[src/rtl/kfpga_config_loader.sv]
// Feeds a byte-wide configuration bitstream into the kFPGA serial config chain,
// LSB first, one bit per clock, and watches the chain tail for stray ones.
module kfpga_config_loader #(
    parameter int unsigned CHAIN_LENGTH = 34688,
    parameter int unsigned DATA_WIDTH   = 8,
    parameter int unsigned CLEAR_CYCLES = 4
) (
    input  logic                  clock,
    input  logic                  nreset,
    input  logic                  start,
    input  logic                  abort,
    input  logic [DATA_WIDTH-1:0] s_data,
    input  logic                  s_valid,
    output logic                  s_ready,
    output logic                  chain_out,
    output logic                  chain_enable,
    output logic                  chain_nreset,
    input  logic                  chain_in,
    output logic                  busy,
    output logic                  done,
    output logic                  error
);

    localparam int CNT_W = $clog2(CHAIN_LENGTH + 1);
    localparam int SUM_W = $clog2(CHAIN_LENGTH + DATA_WIDTH + 2);
    localparam int IDX_W = (DATA_WIDTH > 1) ? $clog2(DATA_WIDTH) : 1;
    localparam int CLR_W = $clog2(CLEAR_CYCLES + 1);

    typedef enum logic [1:0] {IDLE, CLEAR, LOAD, DONE} state_t;

    state_t                state, next_state;
    logic [CLR_W-1:0]      clear_cnt;
    logic [CNT_W-1:0]      shifted;
    logic [DATA_WIDTH-1:0] buf_data;
    logic [IDX_W-1:0]      bit_idx;
    logic                  buf_valid;

    logic [SUM_W-1:0]      issued;
    logic [SUM_W-1:0]      pending;
    logic                  last_bit;
    logic                  final_bit;
    logic                  accept;
    logic                  shift_now;
    logic                  shift_bit;
    logic                  start_ok;

    // Bits already committed to the chain: counted ones plus the one on the wire now.
    assign issued    = SUM_W'(shifted) + SUM_W'(chain_enable);
    assign pending   = buf_valid ? (SUM_W'(DATA_WIDTH) - SUM_W'(bit_idx)) : '0;
    assign last_bit  = (bit_idx == IDX_W'(DATA_WIDTH - 1));
    assign final_bit = ((issued + SUM_W'(1)) == SUM_W'(CHAIN_LENGTH));
    assign s_ready   = (state == LOAD) && (!buf_valid || last_bit)
                     && ((issued + pending) < SUM_W'(CHAIN_LENGTH));
    assign accept    = s_valid && s_ready;
    // A word arriving into an empty buffer goes straight out as bit 0.
    assign shift_now = (state == LOAD) && (buf_valid || accept);
    assign shift_bit = buf_valid ? buf_data[bit_idx] : s_data[0];
    assign start_ok  = start && !abort && ((state == IDLE) || (state == DONE));

    always_comb begin
        // NOTE: default first so every path assigns next_state and no latch is inferred.
        next_state = state;
        if (abort) begin
            next_state = IDLE;
        end else begin
            case (state)
                IDLE:    if (start) next_state = CLEAR;
                CLEAR:   if (clear_cnt == CLR_W'(CLEAR_CYCLES - 1)) next_state = LOAD;
                LOAD:    if (issued == SUM_W'(CHAIN_LENGTH)) next_state = DONE;
                DONE:    if (start) next_state = CLEAR;
                default: next_state = IDLE;
            endcase
        end
    end

    always_ff @(posedge clock or negedge nreset) begin
        if (!nreset) begin
            state        <= IDLE;
            clear_cnt    <= '0;
            shifted      <= '0;
            chain_nreset <= 1'b1;
            busy         <= 1'b0;
            done         <= 1'b0;
            error        <= 1'b0;
        end else begin
            // NOTE: non-blocking assignments so all registers update from pre-edge values.
            state        <= next_state;
            chain_nreset <= (next_state != CLEAR);
            busy         <= (next_state == CLEAR) || (next_state == LOAD);
            done         <= (next_state == DONE);
            clear_cnt    <= (state == CLEAR) ? clear_cnt + CLR_W'(1) : '0;
            shifted      <= (next_state == CLEAR) ? '0 : shifted + CNT_W'(chain_enable);
            if (start_ok) begin
                error <= 1'b0;
            end else if ((state == LOAD) && chain_enable && chain_in) begin
                error <= 1'b1;
            end
        end
    end

    always_ff @(posedge clock or negedge nreset) begin
        if (!nreset) begin
            buf_data     <= '0;
            bit_idx      <= '0;
            buf_valid    <= 1'b0;
            chain_out    <= 1'b0;
            chain_enable <= 1'b0;
        end else if (abort) begin
            buf_valid    <= 1'b0;
            chain_out    <= 1'b0;
            chain_enable <= 1'b0;
        end else begin
            chain_enable <= shift_now;
            chain_out    <= shift_now ? shift_bit : 1'b0;
            if (shift_now) begin
                if (buf_valid) begin
                    if (final_bit) begin
                        buf_valid <= 1'b0;
                    end else if (last_bit) begin
                        buf_valid <= accept;
                        if (accept) begin
                            buf_data <= s_data;
                            bit_idx  <= '0;
                        end
                    end else begin
                        bit_idx <= bit_idx + IDX_W'(1);
                    end
                end else begin
                    buf_data  <= s_data;
                    bit_idx   <= IDX_W'(1);
                    buf_valid <= (DATA_WIDTH > 1) && !final_bit;
                end
            end
        end
    end

endmodule

[config.mk]
export PLATFORM = asap7
export DESIGN_NAME = kfpga_config_loader
export DESIGN_NICKNAME = d
export VERILOG_FILES = /design/src/rtl/kfpga_config_loader.sv
export SDC_FILE = /design/constraint.sdc
export NUM_CORES = 1
export LEC_CHECK = 0
export ABC_AREA = 1
export BUFFER_PORTS_ARGS = -buffer_cell BUFx3_ASAP7_75t_R
export CELL_PAD_IN_SITES_DETAIL_PLACEMENT = 1
export CELL_PAD_IN_SITES_GLOBAL_PLACEMENT = 1
export CORE_AREA = 1 1 10.9 11.1
export CORNER = TC
export DETAILED_ROUTE_END_ITERATION = 7
export DIE_AREA = 0 0 11.9 12.1
export GPL_ROUTABILITY_DRIVEN = 0
export PLACE_DENSITY = 0.78
export SLEW_MARGIN = 10
export SYNTH_ARGS = -nofsm -noshare
export SYNTH_HDL_FRONTEND = slang
export SYNTH_SLANG_ARGS = --single-unit
[constraint.sdc]
# times in ps, capacitances in fF
create_clock -name clock -period 540 [get_ports clock]
set_input_delay 0 -clock clock [delete_from_list [all_inputs] [get_ports clock]]
set_output_delay 0 -clock clock [all_outputs]
set_load 1 [all_outputs]
# Word level (Yosys, flattened, before mapping)
# Cells that the tools add are included.
dict set report totals {
  ff_bits 39
  input_bits 14
  out_inout_bits 7
}
dict set report classes {
  muxes 29
  reduce_logical 21
  n_eq_ne 15
  magnitude_cmp 2
  bitwise_logic 1
  addsub 6
}
# operator count
set op_table {}
lappend op_table {{equality test 16 bit, second input constant} 2}
lappend op_table {{two-way mux 16 bit} 2}
lappend op_table {{two-way mux 8 bit} 4}
lappend op_table {{adder 16 x 1 -> 16 bit} 1}
lappend op_table {{adder 16 x 1 -> 16 bit, second input constant} 1}
lappend op_table {{adder 16 bit} 1}
lappend op_table {{less-than comparator 16 bit, second input constant} 1}
lappend op_table {{two-way mux 3 bit} 5}
lappend op_table {{two-way mux 1 bit} 12}
lappend op_table {{equality test 2 bit, second input constant} 4}
lappend op_table {{logical AND 1 bit} 8}
lappend op_table {{two-way mux 2 bit} 4}
lappend op_table {{adder 3 x 1 -> 3 bit, second input constant} 2}
lappend op_table {{inequality test 2 x 1 -> 1 bit, second input constant} 3}
lappend op_table {{one-hot mux 2 bit (3 select lines)} 1}
lappend op_table {{AND reduction 5 bit} 1}
lappend op_table {{subtractor 4 x 3 -> 5 bit, first input constant} 1}
lappend op_table {{equality test 2 x 1 -> 1 bit, second input constant} 2}
lappend op_table {{logical OR 1 bit} 4}
lappend op_table {{less-than comparator 3 x 4 -> 1 bit, second input constant} 1}
lappend op_table {{AND reduction 4 bit} 1}
lappend op_table {{nonzero test 2 bit} 2}
lappend op_table {{binary-select mux 1 bit (select 3 bit)} 1}
lappend op_table {{equality test 3 x 2 -> 1 bit, second input constant} 1}
lappend op_table {{other kinds (7)} 9}

# Depth between registers and ports, before layout
# Gate-level depths: netlist (run 1).
dict set report logic_depth {
  ltp_word 11
  mapped_depth 19
  mapped_depth_nobuf 17
}

# Worst setup path after synthesis (run 1)
# OpenSTA, ideal clock, no wires.
dict set report synth_timing {
  kind {register to register}
  startpoint {register chain_enable}
  endpoint {register buf_data[0]}
  path_stages_with_launch 17
  t_arrival_ps 445.4
  required_ps 521.2
  path_slack_ps 75.8
  path_buffers 1
  cell_sequence {DFFASRHQNx1 > NOR2x2 > NAND2x2 > NOR2x2 > XOR2x2 > NOR2x2 > NAND2x2 > NOR2x2 > AOI21x1 > NOR3x1 > INVx1 > NOR2x1 > AOI21x1 > NOR3x2 > NAND2x2 > BUFx6f > OA21x2}
}
dict set report synth_via {
  elab_chain_len 8
  elab_cells_between_ends 12
  classes_between {3 x add/sub; 1 x order compare; 3 x eq/ne; 5 x reduce/logical}
}
# item line
set synth_lines {}
lappend synth_lines {{start, declared} 16} ;# output logic chain_enable,
lappend synth_lines {{start signal, assigned} 113} ;# chain_enable <= shift_now;
lappend synth_lines {{adder 16 x 1 -> 16 bit (*)} 48} ;# assign issued = SUM_W'(shifted) + SUM_W'(chain_enable);
lappend synth_lines {{adder 16 bit} 53} ;# && ((issued + pending) < SUM_W'(CHAIN_LENGTH));
lappend synth_lines {{less-than comparator 16 bit} 53}
lappend synth_lines {{logical AND 1 bit} 53}
lappend synth_lines {{logical AND 1 bit} 54} ;# assign accept = s_valid && s_ready;
lappend synth_lines {{logical OR 1 bit} 56} ;# assign shift_now = (state == LOAD) && (buf_valid || accept);
lappend synth_lines {{logical AND 1 bit} 56}
lappend synth_lines {{AND reduction 5 bit (no line) (*)} --}
lappend synth_lines {{end signal, assigned} 122} ;# buf_data <= s_data;
lappend synth_lines {{end signal, assigned} 129} ;# buf_data <= s_data;
lappend synth_lines {{end, declared} 34} ;# logic [DATA_WIDTH-1:0] buf_data;
# Mark *: on every way between the ends. The rest lies on a longest branch, timed or not.
# A chain may end at the register's enable or synchronous reset.

# Worst setup path after layout (run 1)
dict set report layout_timing {
  startpoint {register chain_enable}
  endpoint {register buf_data[5]}
}
# The elaborated chain is that of the path after synthesis.

==> flow_metrics.py, run 1 <==
metrics = {
    "status": {
        "status": "finished, final reports clean",
    },
    "synthesis": {
        "seq_area_frac_synth_pct": 31.7,
        "synth.avg_cell_area_sq_um": 0.130,
        "synth_area_leader_cell": "DFFASRHQNx1",
        "synth_comb_area_leader": "simple AND/OR/NAND/NOR gates",
        "synth_compound_area_share_pct": 14.8,
        "ys_seq_elements": 39,
        "synthCells": 360,
        "synth_top_cell_area_share_pct": 31.7,
        "yosys.area_share.adder_pct": 0,
        "ys_types": 33,
        "yosysWarnings": 1,
        "synth_xor_area_share_pct": 7.66,
        "synthSimpleGateAreaFrac_pct": 39.5,
        "syn_area_sq_um": 46.6,
        "yosys-top-cells-area": "DFFASRHQNx1 32%, NAND2x1 9.6%, NOR2x1 6.9%, XOR2x2 5.8%, NAND3x1 5.5%",
    },
    "worst_setup_path": {
        "crit_required_ps": 583,
        "cp_slowest_cell": "DFFASRHQNx1",
        "end_kind": "flip-flop",
        "worstPathArrival_ps": 556,
        "cpPeakStageDelay_ps": 81,
        "path_max_fanout": 8,
        "path_class": "reg -> reg",
        "critPathTopFamily": "simple AND/OR/NAND/NOR gates",
        "crit_chain": "NOR2x2, NAND2x2, NOR2x2, XOR2x2, NOR2x2, NAND2x2, NOR2x2, NAND2x2, XOR2x1, NAND2x1, NOR2x1, AOI21x1, NOR3x2, NAND2x2, NAND2x1, OA21x2, BUFx2",
        "start_kind": "flip-flop",
        "r2r_setup_slack_ps": 27,
        "critPathBufInv": 1,
    },
    "sta": {
        "fin_worst_skew_ps": 6.81,
        "fin_tns_setup_ps": 0,
        "tightest_slew_ps": 182,
        "relSlewSlack_pct": 43.0,
        "slew_viol_final": 0,
        "finalCriticalPeriod_ps": 513,
        "worst_slack_ps": 26.8,
        "rsz0062_at_grt": "false",
        "finalCritPeriodShare_pct": 95.0,
        "fmax_ghz": 1.95,
        "final-setup-viol-count": 0,
        "hold_viol": 0,
    },
    "detailed_routing": {
        "drt_pre_antenna_iters": 3,
        "ant_nets": 0,
        "totalWireLength_um": 980,
        "via_per_inst": 6.05,
        "drcViolationCount": 0,
        "wire_per_inst_um": 1.84,
        "vias": 3233,
        "drtIter0Drc": 56,
    },
    "floorplanning": {
        "core_area_sq_um": 98.2,
        "row_count": 37,
        "start_util_pct": 47.5,
        "fp.dieW_um": 11.9,
        "die_area_sq_um": 144,
        "die_h_um": 12.1,
        "io_pins": 21,
    },
    "min_path": {
        "hp-class": "in -> async",
    },
    "global_route": {
        "top_usage_layer": "M3",
        "grt_pass1_vias": 3376,
        "grt_max_degree": 40,
        "grt_pass1_wl_mm": 1.62,
        "gr-total-overflow": 0,
        "grt_usage_pct": 8.79,
        "grtUsagem3_pct": 20.2,
        "use_m4_pct": 1.39,
        "grtUsagem2_pct": 18.9,
    },
    "final_layout": {
        "n_fill_cell": 751,
        "final_common_cell": "INVx1",
        "multiInputGateArea_sq_um": 29.1,
        "final_cell_mix": "55 x INVx1, 51 x NAND2x1, 40 x BUFx2",
        "fin_util_pct": 56.5,
        "antenna_cells": 0,
        "drive_gt1_share_pct": 32.8,
        "final_nets": 473,
        "design_area_sq_um": 55.5,
        "seqCellArea_sq_um": 14.8,
        "syn_to_final_growth_pct": 19.0,
    },
    "clocking": {
        "cts_tree": "built",
        "cts_setup_buffers": 0,
        "cts_max_level": 2,
        "clock_sinks": 39,
        "cts_root_buf": "BUFx2",
        "clockBufferDepth": 2,
        "cts.clk_slew.worst_paths_ps": 44,
        "cts_made_buffers": 5,
        "clk_latency_ps": 57,
    },
    "placed_design": {
        "dp_worst_setup_slack_ps": 42.4,
        "io_buffer_count": 20,
        "post_dp_cell_area_sq_um": 52.0,
        "dp_hpwl_um": 737,
    },
    "power": {
        "internal_power_uw": 76.8,
        "p_total_uw": 122,
        "vdd_drop_max_mv": 0.998,
        "leakage_nw": 43.7,
        "share_seq_of_total_power_pct": 46.7,
        "p_sw_share_pct": 37.0,
        "p_sw_uw": 45.1,
        "combPwrFrac_pct": 15.1,
        "power.density_nw_per_um2": 2200,
        "power.share.clock_pct": 38.3,
    },
    "job": {
        "max_cap_viol_count": 0,
    },
}
==> what timing repair did <==
item                                   in CTS  in global routing
endpoints found under the hold margin      57                  0
hold buffers                               35                  0
setup endpoints to repair                   0                  8
resized for setup                           0                  1
==> sequential cells by signal, indices dropped and copies added, names as in the netlist <==
name          count
shifted          16
buf_data          8
bit_idx           3
clear_cnt         3
state             2
buf_valid         1
busy              1
chain_enable      1
chain_nreset      1
chain_out         1
done              1
error             1
==> per-stage QoR <==
stage	instances	hold slack, ps
after floorplan	398	-26.7
after global placement	490	22.0
after detailed placement	490	22.3
after CTS	533	2.06
after global routing	534	3.07
final	534	2.38
==> cells by family after synthesis <==
| group | after synthesis |
|---|---|
| buf+inv | 60 |
| flops | 39 |
| other cells | 1 |
| xor+xnor | 22 |
| simple gates | 176 |
| compound gates | 62 |
==> worst register-to-register path, stage by stage, from the launching register on <==
cell and delay (ps):
DFFASRHQNx1 81, NOR2x2 35, NAND2x2 33, NOR2x2 24, XOR2x2 51, NOR2x2 20, NAND2x2 26, NOR2x2 19
NAND2x2 19, XOR2x1 27, NAND2x1 13, NOR2x1 15, AOI21x1 20, NOR3x2 27, NAND2x2 27, NAND2x1 21
OA21x2 24, BUFx2 18
==> metal layers <==
metal / wire (um) / part of all wire, %
M2: 365 / 37
M7: 0 / 0
M4: 46 / 4.7
M3: 550 / 56
M6: 0 / 0
M5: 17 / 1.7
==> area by class of cell <==
cell class	instances	area share (%)
clock buffer	5	0.657
clock inverter	3	0.893
inverter	56	4.44
multi-input combinational	261	52.4
sequential	39	26.6
tap	74	3.89
tie	39	3.07
timing repair buffer	57	8.06
==> synthesized netlist by cell type <==
cell type	number
AO21x1	7
XOR2x2	17
OR3x1	2
DFFASRHQNx1	39
XNOR2x1	1
NAND2x2	6
BUFx6f	1
OA22x2	2
OAI21x1	17
AOI21x1	15
NOR3x2	2
AND2x2	27
NOR2x2	7
BUFx2	1
OAI22x1	1
XOR2x1	2
AND2x4	3
AND3x1	10
OR4x1	7
INVx2	1
INVx1	55
BUFx3	1
NOR2x1	37
OA21x2	18
NAND2x1	51
TIEHIx1	1
NOR3x1	5
BUFx4f	1
OR5x1	2
XNOR2x2	2
AND4x1	1
NAND3x1	16
AOI22x1	2
==> worst paths after layout <==
| check | cells past startpoint | end | startpoint |
|---|---|---|---|
| max | 17 | buf_data[5]$_DFFE_PN0P_ | chain_enable$_DFF_PN0_ |
| min | 3 | shifted[7]$_DFF_PN0_ | nreset |
| max reg2reg | 17 | buf_data[5]$_DFFE_PN0P_ | chain_enable$_DFF_PN0_ |
| max in group asynchronous | 3 | chain_nreset$_DFF_PN1_ | nreset |
| min in group clock | 5 | state[1]$_DFF_PN0_ | abort |
| min reg2reg | 1 | clear_cnt[0]$_DFF_PN0_ | clear_cnt[0]$_DFF_PN0_ |
==> power groups by stage <==
| stage | clock, mW | combinational, mW | sequential [mW] |
|---|---|---|---|
| floorplan | 0 | 0.00863 | 0.0588 |
| global placement | 0 | 0.0138 | 0.0590 |
| detailed placement | 0 | 0.0141 | 0.0590 |
| CTS | 0.0476 | 0.0181 | 0.0569 |
| global route | 0.0499 | 0.0195 | 0.0570 |
| finish | 0.0467 | 0.0184 | 0.0569 |
No activity file was read; power rests on OpenSTA's default activity.
==> run 2, diff against run 1 <==
--- a/config.mk
+++ b/config.mk
@@ -5,16 +5,15 @@
 export SDC_FILE = /design/constraint.sdc
 export NUM_CORES = 1
 export LEC_CHECK = 0
-export ABC_AREA = 1
 export BUFFER_PORTS_ARGS = -buffer_cell BUFx3_ASAP7_75t_R
 export CELL_PAD_IN_SITES_DETAIL_PLACEMENT = 1
 export CELL_PAD_IN_SITES_GLOBAL_PLACEMENT = 1
-export CORE_AREA = 1 1 10.9 11.1
+export CORE_AREA = 1 1 10 10.2
 export CORNER = TC
 export DETAILED_ROUTE_END_ITERATION = 7
-export DIE_AREA = 0 0 11.9 12.1
+export DIE_AREA = 0 0 11 11.2
 export GPL_ROUTABILITY_DRIVEN = 0
-export PLACE_DENSITY = 0.78
+export PLACE_DENSITY = 0.79
 export SLEW_MARGIN = 10
 export SYNTH_ARGS = -nofsm -noshare
 export SYNTH_HDL_FRONTEND = slang
==> run 2 against run 1 <==
  * Maximum frequency is 1.6% lower
  * Global-route usage rose by 0.41 points
  * Final area shrank 15%
  * Sequential share of layout area increased by 4.8 points
  * Critical endpoint is now buf_data[4]$_DFFE_PN0P_
  * Critical path depth decreased by 5
  * Clock-buffer cell count grew 1
  * Critical path type unchanged
  * Register-to-register slack got worse by 8 ps
==> flow_metrics.py, run 2 <==
metrics = {
    "detailed_routing": {
        "totalWireLength_um": 898,
        "ant_nets": 0,
        "drcViolationCount": 0,
        "drtIter0Drc": 75,
        "drt_pre_antenna_iters": 4,
        "via_per_inst": 6.57,
        "wire_per_inst_um": 1.96,
        "vias": 3009,
    },
    "synthesis": {
        "synth_most_common_cell": "DFFASRHQNx1",
        "synth_area_leader_cell": "DFFASRHQNx1",
        "synth.avg_cell_area_sq_um": 0.132,
        "yosysWarnings": 1,
        "syn_area_sq_um": 38.7,
        "synthCells": 293,
        "ys_seq_elements": 39,
        "yosys-top-cells-area": "DFFASRHQNx1 38%, XNOR2x2 5.8%, AO21x1 5.4%, NOR2x1 4.5%, OR3x1 4.5%",
        "async_flop_share_pct": 100,
        "ys_types": 36,
        "seq_area_frac_synth_pct": 38.2,
        "synth_top_cell_area_share_pct": 38.2,
        "synth_commonest_cells": "39 x DFFASRHQNx1, 38 x INVx1, 24 x AO21x1, 20 x NOR2x1, 20 x OR3x1",
        "ys.flop_type": "DFFASRHQNx1",
    },
    "sta": {
        "finalCriticalPeriod_ps": 522,
        "slew_viol_final": 0,
        "relSlewSlack_pct": 44.4,
        "worst_slack_ps": 18.4,
        "fmax_ghz": 1.92,
        "finalCritPeriodShare_pct": 96.6,
        "hold_viol": 0,
        "tightest_slew_ps": 178,
        "fin_tns_setup_ps": 0,
        "rsz0062_at_grt": "false",
        "final-setup-viol-count": 0,
        "fin_worst_skew_ps": 5.79,
    },
    "worst_setup_path": {
        "path_class": "reg -> reg",
        "crit_required_ps": 582,
        "r2r_setup_slack_ps": 18,
        "start_kind": "flip-flop",
        "worstPathArrival_ps": 563,
        "path_max_fanout": 14,
        "end_kind": "flip-flop",
    },
    "power": {
        "p_sw_uw": 48.6,
        "share_seq_of_total_power_pct": 48.5,
        "combPwrFrac_pct": 20.1,
        "internal_power_uw": 88.1,
        "power.share.clock_pct": 31.4,
        "power.density_nw_per_um2": 2900,
        "p_sw_share_pct": 35.6,
        "vdd_drop_max_mv": 0.917,
        "leakage_nw": 38.5,
    },
    "final_layout": {
        "final_common_cell": "BUFx2",
        "final_nets": 405,
        "largest_register_ffs": 16,
        "largestRegisters": "shifted: 16 flops, buf_data: 8 flops",
        "final_cell_mix": "40 x BUFx2, 39 x DFFASRHQNx1, 39 x TIEHIx1",
        "drive_gt1_share_pct": 34.4,
        "antenna_cells": 0,
        "syn_to_final_growth_pct": 21.8,
        "largest-register": "shifted",
    },
    "global_route": {
        "use_m4_pct": 2.24,
        "grtUsagem2_pct": 19.1,
        "grtUsagem3_pct": 21.2,
        "top_usage_layer": "M3",
        "gr-total-overflow": 0,
        "grt_pass1_vias": 2890,
        "grt_pass1_wl_mm": 1.45,
        "grt_usage_pct": 9.20,
        "grt_max_degree": 40,
    },
    "clocking": {
        "cts_max_level": 2,
        "cts.clk_slew.worst_paths_ps": 41,
        "cts_tree": "built",
        "cts_root_buf": "BUFx2",
        "cts_made_buffers": 5,
        "clk_latency_ps": 56,
        "clock_sinks": 39,
        "clockBufferDepth": 2,
    },
    "job": {
        "max_cap_viol_count": 0,
    },
    "floorplanning": {
        "core_area_sq_um": 79.9,
        "die_area_sq_um": 123,
        "io_pins": 21,
        "start_util_pct": 48.4,
        "die_h_um": 11.2,
        "row_count": 33,
        "fp.dieW_um": 11,
    },
    "status": {
        "status": "finished, final reports clean",
    },
    "min_path": {
        "hp-class": "in -> async",
    },
    "placed_design": {
        "dp_hpwl_um": 595,
        "io_buffer_count": 20,
        "dp_worst_setup_slack_ps": 20.9,
    },
}
run 2: changes by cell type in the layout (fill, tap and decap cells not counted), moves of 12 or more:
cell,previous run,this run
OA21x2,18,5
NOR2x1,37,20
NAND2x1,51,16
XOR2x2,17,2
XNOR2x2,2,14
INVx1,55,38
NAND3x1,16,2
AO21x1,7,24
OR3x1,2,20
run 2: through the flow:
step / instances / instance area (sq um) / hold slack (ps) / power (mW) / util [%]
2_1_floorplan: 331 / 40.3 / -26.7 / 0.0833 / -
3_3_place_gp: 413 / 43.8 / 13.3 / 0.0891 / 54.8
3_5_place_dp: 413 / 43.8 / 13.8 / 0.0895 / 54.8
4_1_cts: 455 / 46.8 / 1.83 / 0.135 / 58.6
5_1_grt: 458 / 47.1 / 2.10 / 0.140 / 59.0
6_report: 458 / 47.1 / 2.11 / 0.137 / 59.0
run 2: cell type report:
type,count,area (sq um)
tie,39,1.71
inverter,38,1.66
tap,66,1.92
fill,604,32.8
sequential,39,14.8
timing repair buffer,68,5.57
clock buffer,6,0.437
multi-input combinational,200,20.9
clock inverter,2,0.146
run 2: what timing repair did:
item / 4_1_cts / 5_1_grt
gates resized for setup: 0 / 1
endpoints found under the hold margin: 56 / 0
hold buffers: 34 / 0
setup endpoints to repair: 0 / 3
setup buffers: 0 / 3
run 2: logic make-up after synthesis:
logic type,after synthesis,synth area share [%]
AOI/OAI and AO/OA,60,17.0
xor gates and xnor gates,18,7.54
adders and majority gates,1,0.339
buffers and inverters,53,7.73
DFF,39,38.2
other,1,0.113
and+or+nand+nor,121,29.1
run 2: power by group through the flow:
stage	Combinational (mW)	Clock (mW)	Sequential (mW)
floorplan	0.0167	0	0.0666
global placement	0.0211	0	0.0680
detailed placement	0.0215	0	0.0680
CTS	0.0264	0.0428	0.0659
global route	0.0287	0.0450	0.0665
finish	0.0275	0.0429	0.0663
run 2: per-layer routing:
metal / routed length (um) / part of all wire [%]
M6: 0 / 0
M4: 57 / 6.3
M5: 16 / 1.8
M3: 497 / 55
M2: 327 / 36
M7: 0 / 0
run 2: worst paths after layout:
kind	from	end	depth (start not counted)
max reg2reg	shifted[3]$_DFF_PN0_	buf_data[4]$_DFFE_PN0P_	12
max in group asynchronous	nreset	chain_nreset$_DFF_PN1_	3
min in group clock	start	error$_DFFE_PN0P_	5
min	nreset	buf_data[2]$_DFFE_PN0P_	3
min reg2reg	clear_cnt[2]$_DFF_PN0_	clear_cnt[2]$_DFF_PN0_	2
max	shifted[3]$_DFF_PN0_	buf_data[4]$_DFFE_PN0P_	12
run 2: worst max-delay path: stages (launching register included):
cell and delay [ps]:
DFFASRHQNx1 67, OR5x2 79, OR4x1 56, OR3x2 46, NAND2x2 23, XOR2x2 32, OR5x1 41, AO32x1 35
AND4x1 39, BUFx6f 36, NOR2x1 13, AO21x1 17, BUFx2 18
